==> src/rtl/stochastic_pkg.sv <==
// Shared types and LFSR helpers for the stochastic job source.
package stochastic_pkg;

  localparam logic [31:0] LFSR_POLY     = 32'h8020_0003;
  localparam logic [31:0] LFSR_ZERO_FIX = 32'h1;

  typedef enum logic [1:0] {ST_IDLE, ST_GAP, ST_OFFER} state_e;

  // Right-shifting Galois step: feedback taps applied when the bit shifted out is 1.
  function automatic logic [31:0] lfsr_next(input logic [31:0] v);
    return v[0] ? ((v >> 1) ^ LFSR_POLY) : (v >> 1);
  endfunction

  function automatic logic [31:0] lfsr_seed_fix(input logic [31:0] s);
    return (s == 32'h0) ? LFSR_ZERO_FIX : s;
  endfunction

endpackage

==> src/rtl/lfsr32.sv <==
// 32-bit Galois LFSR with synchronous seed load; load wins over step.
module lfsr32
  import stochastic_pkg::*;
(
  input  logic        clk,
  input  logic        rst_n,
  input  logic        load,
  input  logic [31:0] seed,
  input  logic        step,
  output logic [31:0] value
);

  always_ff @(posedge clk or negedge rst_n) begin
    if (!rst_n)    value <= LFSR_ZERO_FIX;
    else if (load) value <= lfsr_seed_fix(seed);
    else if (step) value <= lfsr_next(value);
  end

endmodule

==> src/rtl/stochastic_job_source.sv <==
// Seed-controlled (item, weight) job generator with pseudo-random inter-arrival gaps.
module stochastic_job_source
  import stochastic_pkg::*;
#(
  parameter int DATA_W   = 32,
  parameter int WEIGHT_W = 4,
  parameter int GAP_W    = 3,
  parameter int MAX_JOBS = 0
) (
  input  logic              clk,
  input  logic              rst_n,
  input  logic              enable,
  input  logic              load_seeds,
  input  logic [DATA_W-1:0] seed1,
  input  logic [DATA_W-1:0] seed2,
  input  logic [DATA_W-1:0] seed3,
  input  logic              out_ready,
  output logic              out_valid,
  output logic [DATA_W-1:0] out_item,
  output logic [DATA_W-1:0] out_weight,
  output logic [DATA_W-1:0] jobs_issued,
  output logic              done
);

  localparam logic [31:0] GAP_MASK = 32'((64'd1 << GAP_W) - 64'd1);

  state_e            state;
  logic [DATA_W-1:0] id;
  logic [31:0]       cnt;
  logic [31:0]       lfsr_w, lfsr_g, lfsr_w_nxt, gap_draw;
  logic [DATA_W-1:0] wt_cur, wt_nxt;
  logic              hs, max_hit, draw_idle, draw_hs, w_step, g_step;

  // out_valid is always high in OFFER, so the handshake reduces to ready.
  assign hs         = (state == ST_OFFER) && out_ready;
  assign max_hit    = (MAX_JOBS != 0) && ((jobs_issued + DATA_W'(1)) == DATA_W'(MAX_JOBS));
  assign draw_idle  = (state == ST_IDLE) && enable && !done;
  assign draw_hs    = hs && !max_hit && enable;
  assign w_step     = !load_seeds && hs;
  assign g_step     = !load_seeds && (draw_idle || draw_hs);
  assign gap_draw   = lfsr_g & GAP_MASK;
  assign lfsr_w_nxt = lfsr_next(lfsr_w);
  assign wt_cur     = DATA_W'(lfsr_w[WEIGHT_W-1:0]) + DATA_W'(1);
  assign wt_nxt     = DATA_W'(lfsr_w_nxt[WEIGHT_W-1:0]) + DATA_W'(1);

  lfsr32 u_lfsr_w (
    .clk   (clk),
    .rst_n (rst_n),
    .load  (load_seeds),
    .seed  (32'(seed2)),
    .step  (w_step),
    .value (lfsr_w)
  );

  lfsr32 u_lfsr_g (
    .clk   (clk),
    .rst_n (rst_n),
    .load  (load_seeds),
    .seed  (32'(seed3)),
    .step  (g_step),
    .value (lfsr_g)
  );

  always_ff @(posedge clk or negedge rst_n) begin
    if (!rst_n) begin
      state       <= ST_IDLE;
      id          <= '0;
      cnt         <= '0;
      out_valid   <= 1'b0;
      out_item    <= '0;
      out_weight  <= '0;
      jobs_issued <= '0;
      done        <= 1'b0;
    end else if (load_seeds) begin
      state       <= ST_IDLE;
      id          <= seed1;
      cnt         <= '0;
      out_valid   <= 1'b0;
      jobs_issued <= '0;
      done        <= 1'b0;
    end else begin
      case (state)
        ST_IDLE: begin
          if (enable && !done) begin
            if (gap_draw == 32'h0) begin
              state      <= ST_OFFER;
              out_valid  <= 1'b1;
              out_item   <= id;
              out_weight <= wt_cur;
            end else begin
              state <= ST_GAP;
              cnt   <= gap_draw;
            end
          end
        end
        ST_GAP: begin
          if (enable) begin
            if (cnt <= 32'h1) begin
              state      <= ST_OFFER;
              cnt        <= '0;
              out_valid  <= 1'b1;
              out_item   <= id;
              out_weight <= wt_cur;
            end else begin
              cnt <= cnt - 32'h1;
            end
          end
        end
        ST_OFFER: begin
          if (out_ready) begin
            id          <= id + DATA_W'(1);
            jobs_issued <= jobs_issued + DATA_W'(1);
            if (max_hit) begin
              done      <= 1'b1;
              out_valid <= 1'b0;
              state     <= ST_IDLE;
            end else if (enable) begin
              if (gap_draw == 32'h0) begin
                // Back-to-back: next job uses the post-step weight LFSR value.
                out_item   <= id + DATA_W'(1);
                out_weight <= wt_nxt;
              end else begin
                out_valid <= 1'b0;
                cnt       <= gap_draw;
                state     <= ST_GAP;
              end
            end else begin
              out_valid <= 1'b0;
              state     <= ST_IDLE;
            end
          end
        end
        default: state <= ST_IDLE;
      endcase
    end
  end

endmodule
==> config.mk <==
export PLATFORM = asap7
export DESIGN_NAME = stochastic_job_source
export DESIGN_NICKNAME = d
export VERILOG_FILES = /design/src/rtl/stochastic_pkg.sv /design/src/rtl/lfsr32.sv /design/src/rtl/stochastic_job_source.sv
export SDC_FILE = /design/constraint.sdc
export NUM_CORES = 1
export LEC_CHECK = 0
export ABC_AREA = 1
export BUFFER_PORTS_ARGS = -buffer_cell BUFx3_ASAP7_75t_R
export CAP_MARGIN = 5
export CORE_MARGIN = 1
export CORE_UTILIZATION = 40
export CORNER = WC
export CTS_BUF_LIST = BUFx4_ASAP7_75t_R BUFx8_ASAP7_75t_R BUFx16f_ASAP7_75t_R
export DETAILED_ROUTE_END_ITERATION = 6
export SYNTH_ARGS = -nofsm -noshare
export SYNTH_HDL_FRONTEND = slang
export SYNTH_SLANG_ARGS = --single-unit
==> constraint.sdc <==
# times in ps, capacitances in fF
create_clock -name clk -period 570 [get_ports clk]
set_input_delay 28.5 -clock clk [delete_from_list [all_inputs] [get_ports clk]]
set_output_delay 28.5 -clock clk [all_outputs]
set_load 5 [all_outputs]
; Word-level counts from Yosys, hierarchy flattened
; Index checks and enable logic that the tools add are counted.
[totals]
mem_count = 0
mem_bits_ro = 0
mem_bits_rw = 0
elab_cells = 117
out_inout_bits = 98
regBits = 228
input_bits = 101
latchBits = 0
[classes]
multipliers = 0
magnitude_cmp = 1
n_div = 0
n_shift = 0
n_reduce_logical = 25
eq_ne = 16
muxes = 57
bitwise_logic = 3
n_addsub = 5
[ops]
columns = op, count
row1 = $mux 32, 35
row2 = $pmux 32 s3, 3
row3 = $logic_not 32->1, 3
row4 = $add 32x1->32 const B, 2
row5 = $le 32x1->1 const B, 1
row6 = $sub 32x1->32 const B, 1
row7 = $mux 2, 8
row8 = $ne 3x3->1 const B, 4
row9 = $add 4x1->5 const B, 2
row10 = $reduce_and 5->1, 2
row11 = $mux 1, 9
row12 = $reduce_and 9->1, 1
row13 = $ne 2x2->1 const B, 4
row14 = $not 3->4, 2
row15 = $reduce_bool 2->1, 4
row16 = $logic_and 1x1->1, 7
row17 = $reduce_and 7->1, 1
row18 = $ne 2x1->1 const B, 3
row19 = $ne 3x2->1 const B, 2
row20 = $pmux 2 s3, 1
row21 = $ne 4x4->1 const B, 1
row22 = $reduce_bool 4->1, 1
row23 = $pmux 1 s3, 1
row24 = $reduce_bool 3->1, 1
row25 = 7 further kinds, 8

; Depth between registers and ports, before layout
[logic_depth]
ltp_word = 7
mapped_depth = 11
ltp_nobuf = 10

; Hierarchy
; A second synthesis with hierarchy kept.
[unflattened]
cells_unflattened = 1435
hier_area_um2 = 190.269
[modules_own_cells]
columns = module, cells_each, area_per_inst_um2, instances, seq_area_each_um2
row1 = stochastic_job_source, 1081, 139.064, 1, 51.555
row2 = lfsr32, 177, 25.602, 2, 12.131

; Worst setup path after synthesis
; Ideal clock, no wire load.
[synth_timing]
path_kind = reg2reg
start = register state[0]
end = register cnt[2]
setup_slack_ps = 100.7
t_arrival_ps = 431.2
path_stages_with_launch = 11
path_buffers = 2
required_time_ps = 531.9
setup_ps = 38.1
path_cell_list = DFFASRHQNx1 INVx3 NOR2x2 NAND2x2 NAND2x2 NOR2x1 BUFx6f BUFx6f AND3x1 AOI22x1 OAI21x1
[synth_via]
elab_chain_len = 3
word_cells_on_any_way = 11
classes_between = eq/ne (6) / mux (2) / reduce/logical (3)
[synth_lines]
columns = item, line
row1 = "start, declared", stochastic_job_source.sv:27  ; state_e state;
row2 = "start signal, assigned", stochastic_job_source.sv:66  ; state <= ST_IDLE;
row3 = "start signal, assigned", stochastic_job_source.sv:75  ; state <= ST_IDLE;
row4 = "start signal, assigned", stochastic_job_source.sv:86  ; state <= ST_OFFER;
row5 = $eq 2x2->1 (tied with other cells), stochastic_job_source.sv:82  ; case (state)
row6 = $ne 3x3->1 (no source line) (tied with other cells), --
row7 = $reduce_and 5->1 (no source line) / $mux 32 (equally long branches), --
row8 = "end signal, assigned", stochastic_job_source.sv:92  ; cnt <= gap_draw;
row9 = "end signal, assigned", stochastic_job_source.sv:105  ; cnt <= cnt - 32'h1;
row10 = "end signal, assigned", stochastic_job_source.sv:124  ; cnt <= gap_draw;
row11 = "end, declared", stochastic_job_source.sv:29  ; logic [31:0] cnt;
; Parallel ways exist; a longest one is shown, timed or not.
; A chain may end at the register's enable or synchronous reset.

; Worst setup path after layout
[layout_timing]
start = register state[0]
end = register cnt[10]
; The elaborated chain is that of the path after synthesis.

==> metrics.cfg <==
[critical_path]
worst_path_max_delay_cell = DFFASRHQNx1
max_stage_delay_ps = 104
crit_chain = BUFx2 -> NOR2x1 -> OAI21x1 -> NAND2x2 -> NOR2x1 -> BUFx2 -> INVx3 -> NOR2x2 -> NAND2x1 -> XOR2x2 -> NOR2x2
startpoint = state[0]$_DFFE_PN0P_
reg2reg_depth = 11
critical-path-top-delay-family = simple AND/OR/NAND/NOR gates
cp.arrival_ps = 622
critical_path_buf_inv_count = 3
worst-r2r-setup-slack_ps = 30
worstReg2RegStart = state[0]$_DFFE_PN0P_
crit_type = reg2reg
worstPathRequired_ps = 653
crit_path_max_fanout = 9
r2r-end = cnt[10]$_DFFE_PN0P_
critPathLaunchType = register
cp-end-kind = register

[power]
peakVddDrop_mv = 4.39
powerDensity_nw_per_um2 = 7090
power_leakage_nw = 2350
p_total_mw = 1.69

[floorplanning]
initial_core_util_pct = 40.4
rows = 80
die_height_um = 23.8
die_w_um = 23.8
ios = 199
dieArea_um2 = 565
core_area_um2 = 469

[synth]
synth-main-ff-cell = DFFASRHQNx1
synth_area_um2 = 190
syn-mean-instance-area_um2 = 0.135
async_flop_share_pct = 100
ys_ff_latch = 200
seq_area_frac_synth_pct = 40.0
synth.distinct_cells = 42
postSynthCellCount = 1407
ys_warn_count = 1

[sta]
tightestPinTransition_ps = 220
slew_viol_final = 0
rsz0062_at_grt = no
fin_crit_ps = 540
tns_ps = 0
slew_headroom_pct = 31.2
hold_viol = 0
fmax_ghz = 1.85
fin_skew_ps = 11.0
min_period_over_period_pct = 94.7
setup_viol = 0

[global_routing]
grt_pass1_wl_um = 6660
grt-ovfl-total = 0
grt_max_degree = 75
grt_pass1_vias = 13300
track_usage_pct = 9.18

[detailed_routing]
detail_route.wl_per_cell_um = 1.96
drt_iter0_drc = 297
viasPerCell = 6.58
drt-m2-wl_um = 1650
drt_pass1_iterations = 4
routed_wirelength_um = 4210
ant_nets = 0
m3_length_um = 2070
drc = 0
vias = 14200
m4_length_um = 336

[min_path]
hold_class = in2reg
min_to = id[23]$_DFFE_PN0P_
hold_depth = 6
min-delay-start = seed1[23]

[placement]
portBuffers = 170
post-dp-hpwl_um = 3040
gp_congestion = 0.567
place_inst = 1906
placed_area_um2 = 215

[clocking]
cts_root_buffer = BUFx8
clk_latency_ps = 121
clkTransAtPathRegs_ps = 21
h-tree-depth = 4
cts_sinks = 200
clockBufferDepth = 2
cts_tree = done
cts_buffers = 17

[final_layout]
fillers = 2488
mostFrequentLayoutCells = BUFx2, DFFASRHQNx1, TIEHIx1, INVx1, NOR2x1
n_antenna_cell = 0
drive_gt1_share_pct = 31.7
fin_cells = 2154
final_common_cell = BUFx2
final_util_pct = 50.7
post-route-cell-area_um2 = 238
fin_nets = 2082
syn_to_final_growth_pct = 25.4

[job]
max_cap_violations = 0

[status]
status = completed

[stage by stage]
| step | hold WS, ps | worst slack (ps) |
|---|---|---|
| floorplan | -14.3 | 101 |
| global placement | 58.8 | 22.2 |
| detailed placement | 60.0 | 14.2 |
| CTS | 3.31 | 10.2 |
| global route | 6.67 | 10.7 |
| finish | 11.7 | 30.3 |
[report_power, final]
group / leakage, nW / internal (mW) / total (mW) / switching (mW)
clock network: 142 / 0.176 / 0.312 / 0.136
registers: 436 / 0.403 / 0.476 / 0.0725
logic: 1770 / 0.370 / 0.897 / 0.526
[worst max path at each step]
| stage | cells past startpoint | slack [ps] | end |
|---|---|---|---|
| 3_5_place_dp | 10 | 14 | cnt[10]$_DFFE_PN0P_ |
| 4_1_cts | 10 | 10 | cnt[10]$_DFFE_PN0P_ |
| 3_3_place_gp | 10 | 22 | cnt[10]$_DFFE_PN0P_ |
| 6_report | 11 | 30 | cnt[10]$_DFFE_PN0P_ |
| 5_1_grt | 11 | 11 | cnt[10]$_DFFE_PN0P_ |
| 2_1_floorplan | 10 | 101 | cnt[2]$_DFFE_PN0P_ |
[worst register-to-register path, stage delays in order (launching register included)]
cell         delay [ps]
DFFASRHQNx1         104
BUFx2                57
NOR2x1               39
OAI21x1              28
NAND2x2              27
NOR2x1               32
BUFx2                63
INVx3                32
NOR2x2               24
NAND2x1              31
XOR2x2               52
NOR2x2               15
[synth_stat cells, types with 3 or more instances]
| library cell | count | area (um^2) |
|---|---|---|
| AND4x1 | 5 | 0.510 |
| AOI21x1 | 46 | 5.37 |
| NOR3x1 | 18 | 2.89 |
| BUFx3 | 14 | 1.22 |
| AO21x1 | 102 | 8.92 |
| XOR2x2 | 31 | 4.97 |
| OA21x2 | 25 | 2.55 |
| DFFASRHQNx1 | 200 | 75.8 |
| INVx1 | 180 | 7.87 |
| NAND3x1 | 31 | 4.97 |
| NOR2x2 | 15 | 2.19 |
| INVx2 | 4 | 0.233 |
| OR3x1 | 9 | 0.787 |
| OR4x1 | 17 | 1.74 |
| BUFx6f | 5 | 0.729 |
| XNOR2x2 | 5 | 0.802 |
| OR2x2 | 7 | 0.612 |
| AO221x1 | 38 | 5.54 |
| NOR2x1 | 179 | 15.7 |
| NAND2x2 | 10 | 1.46 |
| AOI211x1 | 3 | 0.525 |
| OAI21x1 | 81 | 9.45 |
| AND3x1 | 43 | 3.76 |
| AND2x2 | 68 | 5.95 |
| BUFx2 | 74 | 5.39 |
| AO22x1 | 11 | 1.44 |
| NAND2x1 | 151 | 13.2 |
| AOI22x1 | 17 | 2.48 |
[registers in the layout, summed over array words and instances, names as in the netlist]
name and cells:
state 2, out_valid 1, id 32, u_lfsr_g.value 32
out_weight 5, cnt 32, out_item 32, u_lfsr_w.value 32
jobs_issued 32
[repair_timing]
item / CTS / global route
hold buffers: 212 / 2
endpoints found under the setup margin: 0 / 1
hold endpoints to repair: 163 / 2
setup buffers: 0 / 2
[per-layer routing]
layer	share of wire [%]	vias to the layer above	track usage (%)
M7	0	-	0
M6	0	0	0
M4	8.0	142	2.50
M5	3.9	0	2.86
M2	39	7877	21.3
M3	49	699	18.4
M1	-	5454	-
[layout make-up]
type / count / area, um^2 / area share, %
multi-input cells: 923 / 97.7 / 41.1
clock inverters: 13 / 1.39 / 0.583
well taps: 160 / 4.67 / 1.96
inverters: 187 / 8.37 / 3.52
tie cells: 228 / 9.97 / 4.19
flip-flops and latches: 200 / 75.8 / 31.9
clock buffers: 19 / 5.66 / 2.38
repair buffers: 424 / 34.2 / 14.4
[kinds of logic (layout without fill, tap and decap cells)]
family / after synthesis / count (layout) / synth area share [%]
simple gates: 560 / 560 / 29.1
xor+xnor: 36 / 36 / 3.04
compound gates: 327 / 327 / 19.4
flops: 200 / 200 / 40.0
other cells: 2 / 228 / 0.0461
buf+inv: 282 / 643 / 8.47
No activity file was read; power rests on OpenSTA's default activity.
